===== config.mk =====
export PLATFORM = ihp-sg13g2
export DESIGN_NAME = ram_port_arbiter
export DESIGN_NICKNAME = d
export VERILOG_FILES = /design/src/rtl/ram_pkg.sv /design/src/rtl/rr_arb2.sv /design/src/rtl/ram_port_arbiter.sv
export SDC_FILE = /design/constraint.sdc
export NUM_CORES = 1
export LEC_CHECK = 0
export BUFFER_PORTS_ARGS = -buffer_cell sg13g2_buf_2
export CAP_MARGIN = 25
export CORE_MARGIN = 24
export CORE_UTILIZATION = 51
export CTS_BUF_LIST = sg13g2_buf_16
export DETAILED_ROUTE_END_ITERATION = 7
export PLACE_DENSITY = 0.83
export RECOVER_POWER = 50
export REMOVE_ABC_BUFFERS = 1
export SLEW_MARGIN = 20
export SYNTH_ARGS = -nofsm -noshare
export SYNTH_HDL_FRONTEND = slang
export SYNTH_SLANG_ARGS = --single-unit

===== constraint.sdc =====
create_clock -name clk -period 2.3 [get_ports clk]
set_input_delay 0.46 -clock clk [delete_from_list [all_inputs] [get_ports clk]]
set_output_delay 0.46 -clock clk [all_outputs]
set_load 0.1 [all_outputs]

===== src/rtl/ram_pkg.sv =====
// Shared widths and types for the RAM command-side arbiter.
// Holds the requester ids, the command word and the read-tag format.
package ram_pkg;

  localparam int DATA_WIDTH = 8;
  localparam int ADDR_WIDTH = 5;

  typedef enum logic {
    REQ_A = 1'b0,
    REQ_B = 1'b1
  } req_id_e;

  typedef struct packed {
    logic                  wr;
    logic [ADDR_WIDTH-1:0] addr;
    logic [DATA_WIDTH-1:0] wdata;
  } ram_cmd_t;

  typedef struct packed {
    logic    vld;
    req_id_e id;
  } rd_tag_t;

  function automatic req_id_e other_req(input req_id_e id);
    return (id == REQ_A) ? REQ_B : REQ_A;
  endfunction

endpackage


===== src/rtl/rr_arb2.sv =====
// Two-way round-robin grant; the priority pointer flips to the loser after
// every grant, so a contending requester waits at most one cycle.
module rr_arb2
  import ram_pkg::*;
(
  input  logic       clk,
  input  logic       rst,
  input  logic [1:0] req_i,
  output logic [1:0] gnt_o
);

  req_id_e prio_q, prio_d;

  always_comb begin
    gnt_o = 2'b00;
    case (req_i)
      2'b01:   gnt_o = 2'b01;
      2'b10:   gnt_o = 2'b10;
      2'b11:   gnt_o = (prio_q == REQ_A) ? 2'b01 : 2'b10;
      default: gnt_o = 2'b00;
    endcase
  end

  always_comb begin
    prio_d = prio_q;
    if (gnt_o[0]) begin
      prio_d = other_req(REQ_A);
    end else if (gnt_o[1]) begin
      prio_d = other_req(REQ_B);
    end
  end

  always_ff @(posedge clk or negedge rst) begin
    if (!rst) begin
      prio_q <= REQ_A;
    end else begin
      prio_q <= prio_d;
    end
  end

endmodule


===== src/rtl/ram_port_arbiter.sv =====
// Serialises commands from requesters A and B onto a single-port RAM and
// routes each read's data back to its issuer through a two-stage tag pipe.
module ram_port_arbiter #(
  parameter int DATA_WIDTH = ram_pkg::DATA_WIDTH,
  parameter int ADDR_WIDTH = ram_pkg::ADDR_WIDTH
) (
  input  logic                  clk,
  input  logic                  rst,
  input  logic                  a_valid,
  output logic                  a_ready,
  input  logic                  a_wr,
  input  logic [ADDR_WIDTH-1:0] a_addr,
  input  logic [DATA_WIDTH-1:0] a_wdata,
  output logic                  a_rvalid,
  output logic [DATA_WIDTH-1:0] a_rdata,
  input  logic                  b_valid,
  output logic                  b_ready,
  input  logic                  b_wr,
  input  logic [ADDR_WIDTH-1:0] b_addr,
  input  logic [DATA_WIDTH-1:0] b_wdata,
  output logic                  b_rvalid,
  output logic [DATA_WIDTH-1:0] b_rdata,
  output logic                  ram_wr_en,
  output logic                  ram_rd_en,
  output logic [ADDR_WIDTH-1:0] ram_addr,
  output logic [DATA_WIDTH-1:0] ram_data_in,
  input  logic [DATA_WIDTH-1:0] ram_data_out
);

  import ram_pkg::*;

  logic [1:0] req;
  logic [1:0] gnt;
  logic       accept;
  req_id_e    gnt_id;
  ram_cmd_t   cmd_sel;

  // Requests are masked while reset is held so ready stays low throughout.
  assign req = {b_valid, a_valid} & {2{rst}};

  rr_arb2 u_arb (
    .clk   (clk),
    .rst   (rst),
    .req_i (req),
    .gnt_o (gnt)
  );

  assign a_ready = gnt[0];
  assign b_ready = gnt[1];
  assign accept  = |gnt;
  assign gnt_id  = gnt[1] ? REQ_B : REQ_A;

  always_comb begin
    cmd_sel = '{wr: a_wr, addr: a_addr, wdata: a_wdata};
    if (gnt[1]) begin
      cmd_sel = '{wr: b_wr, addr: b_addr, wdata: b_wdata};
    end
  end

  // RAM command stage
  logic                  wr_en_q, wr_en_d;
  logic                  rd_en_q, rd_en_d;
  logic [ADDR_WIDTH-1:0] addr_q, addr_d;
  logic [DATA_WIDTH-1:0] wdata_q, wdata_d;

  always_comb begin
    wr_en_d = 1'b0;
    rd_en_d = 1'b0;
    addr_d  = addr_q;
    wdata_d = wdata_q;
    if (accept) begin
      wr_en_d = cmd_sel.wr;
      rd_en_d = !cmd_sel.wr;
      addr_d  = cmd_sel.addr;
      if (cmd_sel.wr) begin
        wdata_d = cmd_sel.wdata;
      end
    end
  end

  always_ff @(posedge clk or negedge rst) begin
    if (!rst) begin
      wr_en_q <= 1'b0;
      rd_en_q <= 1'b0;
      addr_q  <= '0;
      wdata_q <= '0;
    end else begin
      wr_en_q <= wr_en_d;
      rd_en_q <= rd_en_d;
      addr_q  <= addr_d;
      wdata_q <= wdata_d;
    end
  end

  assign ram_wr_en   = wr_en_q;
  assign ram_rd_en   = rd_en_q;
  assign ram_addr    = addr_q;
  assign ram_data_in = wdata_q;

  // Stage 1 rides with the RAM command, stage 2 with ram_data_out.
  rd_tag_t tag1_q, tag1_d;
  rd_tag_t tag2_q, tag2_d;

  always_comb begin
    tag1_d.vld = accept && !cmd_sel.wr;
    tag1_d.id  = gnt_id;
    tag2_d     = tag1_q;
  end

  always_ff @(posedge clk or negedge rst) begin
    if (!rst) begin
      tag1_q <= '0;
      tag2_q <= '0;
    end else begin
      tag1_q <= tag1_d;
      tag2_q <= tag2_d;
    end
  end

  // Response demux
  logic                  a_rvalid_q, a_rvalid_d;
  logic                  b_rvalid_q, b_rvalid_d;
  logic [DATA_WIDTH-1:0] a_rdata_q, a_rdata_d;
  logic [DATA_WIDTH-1:0] b_rdata_q, b_rdata_d;

  always_comb begin
    a_rvalid_d = tag2_q.vld && (tag2_q.id == REQ_A);
    b_rvalid_d = tag2_q.vld && (tag2_q.id == REQ_B);
    a_rdata_d  = a_rdata_q;
    b_rdata_d  = b_rdata_q;
    if (a_rvalid_d) begin
      a_rdata_d = ram_data_out;
    end
    if (b_rvalid_d) begin
      b_rdata_d = ram_data_out;
    end
  end

  always_ff @(posedge clk or negedge rst) begin
    if (!rst) begin
      a_rvalid_q <= 1'b0;
      b_rvalid_q <= 1'b0;
      a_rdata_q  <= '0;
      b_rdata_q  <= '0;
    end else begin
      a_rvalid_q <= a_rvalid_d;
      b_rvalid_q <= b_rvalid_d;
      a_rdata_q  <= a_rdata_d;
      b_rdata_q  <= b_rdata_d;
    end
  end

  assign a_rvalid = a_rvalid_q;
  assign b_rvalid = b_rvalid_q;
  assign a_rdata  = a_rdata_q;
  assign b_rdata  = b_rdata_q;

endmodule


==> qor.yml, run 1 <==
status: "finished clean"
ant_nets: 0
cts_buffers: 9
syn_inst: 101
synthesis.area_um2: 2810
relSlewSlack_pct: 82.7
cts_sinks: 37
die_y_um: 122
clkLatencyLatePin_ps: 160
critPathCaptureType: "output pin"
register_area_um2: 1810
start_kind: "input port"
place_hpwl_um: 4950
detail_route.first_pass.iterations: 4
avgSynthCellArea_um2: 27.8
nets: 231
grt_pass1_wl_um: 8680
syn_to_final_growth_pct: 37.9
drc: 0
synth.area.top_cells: "dfrbpq_1, mux2_1, mux2_2, buf_8, buf_1"
htreeDepth: 3
ir_worst_vdd_v: 0.0136
finalHoldViolCount: 0
worstPathArrival_ps: 1140
cts.clk_slew.worst_paths_ps: 20
wire_per_inst_um: 30.3
slew_violations: 0
drt_iter0_drc: 71
totalWireLength_um: 5810
required_ps: 1840
rsz0062_at_grt: "no"
cts_resized: 0
grt-ovfl-total: 0
setup_tns_ps: 0
antenna_found_initial: 0
p_per_area_nw_per_um2: 652
leakage_uw: 0.111
ys_seq_area_share_pct: 64.5
grt_max_degree: 9
start_util_pct: 55.9
min_period_ps: 1600
dr_total_vias: 1033
yosys_warnings: 1
max_freq_ghz: 0.624
die_x_um: 122
rows: 18
io_buffer_count: 74
finalSetupViolCount: 0
critPathKind: "input port to output pin"
whs_ps: 191
synth_top_area_cell: "dfrbpq_1"
die-area_um2: 14900
ios: 75
place.gp.congestion: 0.556
cts_tree: "built"
fin_crit_sh_pct: 69.7
nWellTaps: 0
fanout_violations: 0
via_per_inst: 5.38
cts_root_buf: "buf_16"
synth_top_area_share_pct: 64.5
cts_hold_buf: 0
cts_setup_buffers: 0
coreArea_um2: 5030
cap_viol_max_count: 0
ys_ff_latch: 37
clk_path_buf_depth: 2
cp_max_fo: 8
hold_class: "flop to flop"
grt_pass1_vias: 1218
grt_use_total_pct: 5.55
worst-slew-pin-transition_ps: 435
skew_ps: 2.27
ys_types: 16
fillers: 184
drive_gt1_share_pct: 38.5
multi_input_area_um2: 894
diodes: 0
-- layer usage --
| layer | vias up | track usage, % | wire (um) |
|---|---|---|---|
| Metal1 | 564 | - | - |
| Metal5 | - | 0 | 0 |
| Metal4 | 0 | 0 | 17 |
| Metal2 | 465 | 13.1 | 2940 |
| Metal3 | 4 | 9.49 | 2850 |
-- registers in the layout, indices dropped and copies added, names as in the netlist --
name and count:
a_rdata 8, b_rdata 8, ram_data_in 8, ram_addr 5
tag2_q 2, a_rvalid 1, b_rvalid 1, ram_rd_en 1
ram_wr_en 1, tag1_q 1, u_arb.prio_q 1
-- Yosys cell counts --
library cell / n
a21o_1: 1
a21oi_1: 1
a22oi_1: 1
and2_1: 2
and3_1: 1
buf_1: 3
buf_4: 1
buf_8: 2
dfrbpq_1: 37
inv_1: 4
mux2_1: 38
mux2_2: 5
nand2_1: 1
nand2b_1: 2
nor2_1: 1
o21ai_1: 1
-- placed cells by master (no fill, tap or decap), types with 2 or more instances in the layout --
master	synthesis	final
and2_1	2	2
nand2b_1	2	2
buf_1	3	25
buf_2	0	60
dfrbpq_1	37	37
inv_1	4	7
buf_16	0	9
mux2_1	38	38
mux2_2	5	5
-- cells by family after synthesis --
group	synth area share, %
compound gates	1.48
flops	64.5
simple gates	2.26
buf+inv	3.74
mux	28.1
-- power breakdown --
| group | switching [uW] | total (uW) | internal (uW) |
|---|---|---|---|
| combinational | 525 | 683 | 158 |
| sequential | 41.5 | 1070 | 1030 |
| clock | 202 | 773 | 571 |
-- final timing paths --
path | depth (start not counted) | from | slack [ps] | end
setup / recovery | 4 | rst | 700 | b_ready
hold / removal | 0 | tag1_q[0] | 190 | tag2_q[0]
setup reg to reg | 5 | u_arb.prio_q | 1180 | ram_data_in[2]
hold reg to reg | 0 | tag1_q[0] | 190 | tag2_q[0]
max in group asynchronous | 4 | rst | 1150 | a_rdata[6]
min in group asynchronous | 2 | rst | 700 | u_arb.prio_q
-- area by class of cell --
| type | count | area share (%) |
|---|---|---|
| Clock inverter | 3 | 0.421 |
| Timing Repair Buffer | 85 | 18.7 |
| Sequential cell | 37 | 46.7 |
| Multi-Input combinational cell | 54 | 23.1 |
| Inverter | 4 | 0.561 |
| Clock buffer | 9 | 10.5 |
-- critical path: stages --
cell	delay, ps
buf_1	70
buf_1	180
and3_1	200
buf_2	240
-- per-stage QoR --
| stage | setup WS, ps | utilization [%] | instances | power [uW] | cell area [um^2] |
|---|---|---|---|---|---|
| finish | 697 | 77.1 | 192 | 2530 | 3880 |
| detailed placement | 719 | 69.2 | 180 | 1780 | 3480 |
| floorplan | 403 | - | 95 | 1610 | 2730 |
| global placement | 736 | 69.2 | 180 | 1770 | 3480 |
| CTS | 716 | 77.6 | 192 | 2560 | 3900 |
| global route | 644 | 77.1 | 192 | 2600 | 3880 |
Note: power is estimated with default switching activity, not from simulation.
==> run 2, diff against run 1 <==
--- a/config.mk
+++ b/config.mk
@@ -8,10 +8,10 @@
 export BUFFER_PORTS_ARGS = -buffer_cell sg13g2_buf_2
 export CAP_MARGIN = 25
 export CORE_MARGIN = 24
-export CORE_UTILIZATION = 51
+export CORE_UTILIZATION = 43
 export CTS_BUF_LIST = sg13g2_buf_16
 export DETAILED_ROUTE_END_ITERATION = 7
-export PLACE_DENSITY = 0.83
+export PLACE_DENSITY = 0.74
 export RECOVER_POWER = 50
 export REMOVE_ABC_BUFFERS = 1
 export SLEW_MARGIN = 20
==> constraint.sdc (replaced) <==
create_clock -name clk -period 1.3 [get_ports clk]
set_input_delay 0.26 -clock clk [delete_from_list [all_inputs] [get_ports clk]]
set_output_delay 0.26 -clock clk [all_outputs]
set_load 0.1 [all_outputs]
==> qor.yml, run 2 (synthesis gave the netlist of run 1 again) <==
ios: 75  # unchanged
final_common_cell: "buf_2"
cp_max_fo: 8  # unchanged
max_stage_delay_ps: 190  # -50 ps
clk_path_buf_depth: 2  # unchanged
nWellTaps: 0  # unchanged
die_x_um: 129  # +5.4%
cap_viol_max_count: 0  # unchanged
io_buffer_count: 74  # unchanged
cts_resized: 0  # unchanged
critPathKind: "input port to output pin"
ir_worst_vdd_v: 0.00512  # -62%
grt_max_degree: 9  # unchanged
critPathLaunch: "rst"
slew_violations: 0  # unchanged
clkLatencyLatePin_ps: 160  # about the same
fanout_violations: 0  # unchanged
p_per_area_nw_per_um2: 1140  # +74%
critPathSlowestCell: "and3_1"
fillers: 282  # +53%
drive_gt1_share_pct: 38.0  # -0.52 points
finalSetupViolCount: 0  # unchanged
finalHoldViolCount: 0  # unchanged
placed_area_um2: 3560  # +2.2%
place.gp.congestion: 0.554  # -0.36%
worstPathArrival_ps: 920  # -220 ps
ant_nets: 0  # unchanged
drt_iter0_drc: 33  # -54%
skew_ps: 1.22  # -1.05 ps
fin_area_um2: 3950  # +1.8%
max_freq_ghz: 0.849
nets: 231  # unchanged
place_hpwl_um: 5040  # +1.8%
final_cell_mix: "buf_2, mux2_1, dfrbpq_1, buf_1, buf_16"
rows: 20  # +2
die_y_um: 129  # +5.4%
reg2regPathDepth: 5  # unchanged
cts.clk_slew.worst_paths_ps: 20  # about the same
wire_per_inst_um: 31.3  # +3.6%
drc: 0  # unchanged
cts_buffers: 9  # unchanged
die-area_um2: 16600  # +11%
worst-slew-pin-transition_ps: 445  # +10.2 ps
cts_tree: "built"
grt-ovfl-total: 0  # unchanged
dr_total_vias: 1017  # -1.5%
critPathCaptureType: "output pin"
cts_sinks: 37  # unchanged
r2r_end: "ram_data_in[4]"
syn_to_final_growth_pct: 40.5
ff2ff_setup_slack_ps: 230  # -950 ps
hold_class: "flop to flop"
endpoint: "b_ready"
rsz0062_at_grt: "no"
cts_hold_buf: 0  # unchanged
antenna_found_initial: 0  # unchanged
grt_pass1_wl_um: 8940  # +3.0%
totalWireLength_um: 6020  # +3.6%
via_per_inst: 5.30  # -1.5%
rr_startpoint: "u_arb.prio_q"
p_total_uw: 4490  # +78%
diodes: 0  # unchanged
relSlewSlack_pct: 82.3  # -0.41 points
htreeDepth: 3  # unchanged
detail_route.first_pass.iterations: 4  # unchanged
required_ps: 1040  # -800 ps
cts_setup_buffers: 0  # unchanged
start_util_pct: 46.1  # -9.8 points
crit_path_cell_trace: "buf_1 -> and3_1 -> buf_2 -> buf_16"
cts_root_buf: "buf_16"
min_period_ps: 1180
status: "finished clean"
grt_use_total_pct: 5.24  # -0.31 points
coreArea_um2: 6100  # +21%
leakage_uw: 0.171  # +54%
fin_crit_sh_pct: 90.6
start_kind: "input port"
grt_pass1_vias: 1205  # -1.1%
==> run 2: cell types whose count changed in the layout (fill, tap and decap cells not counted) <==
cell    delta
buf_1      +1
buf_16     +2
buf_2      -3
==> run 2: layer usage <==
metal / vias to the layer above / wire (um) / global-route usage (%)
Metal1: 563 / - / -
Metal2: 450 / 3190 / 12.7
Metal3: 4 / 2820 / 8.67
Metal4: 0 / 8 / 0
Metal5: - / 0 / 0
==> run 2: report_power, final <==
group,internal [uW],total [uW],switching (uW)
Clock,1010,1370,363
Sequential,1830,1900,70.9
Combinational,283,1220,938
Total,3120,4490,1370
==> run 2: worst min path at each step <==
stage / startpoint / endpoint / slack, ps / cells past startpoint
after floorplan: tag1_q[0] / tag2_q[0] / 180 / 0
after global placement: tag1_q[0] / tag2_q[0] / 180 / 0
after detailed placement: tag1_q[0] / tag2_q[0] / 180 / 0
after CTS: tag1_q[0] / tag2_q[0] / 190 / 0
after global routing: tag1_q[0] / tag2_q[0] / 200 / 0
final: tag1_q[0] / tag2_q[0] / 190 / 0
==> run 2: worst max-delay path, delay by kind of cell <==
family / cells / cell delay (ps)
AND/OR/NAND/NOR: 1 / 190
buffers and inverters: 3 / 470
==> run 2: layout make-up <==
class | instances | area [um^2] | area share (%)
Clock buffer | 9 | 408 | 10.3
Clock inverter | 3 | 16.3 | 0.413
Inverter | 4 | 21.8 | 0.551
Multi-Input combinational cell | 54 | 894 | 22.6
Sequential cell | 37 | 1810 | 45.9
Timing Repair Buffer | 85 | 797 | 20.2
==> run 2: metrics by stage <==
step | util, % | setup TNS (ps) | worst slack (ps) | instances | hold WS [ps]
2_1_floorplan | - | -4000 | -397 | 95 | 184
3_3_place_gp | 58.3 | 0 | 171 | 180 | 185
3_5_place_dp | 58.3 | 0 | 122 | 180 | 185
4_1_cts | 65.3 | 0 | 122 | 192 | 191
5_1_grt | 64.8 | 0 | 51.1 | 192 | 198
6_report | 64.8 | 0 | 122 | 192 | 191
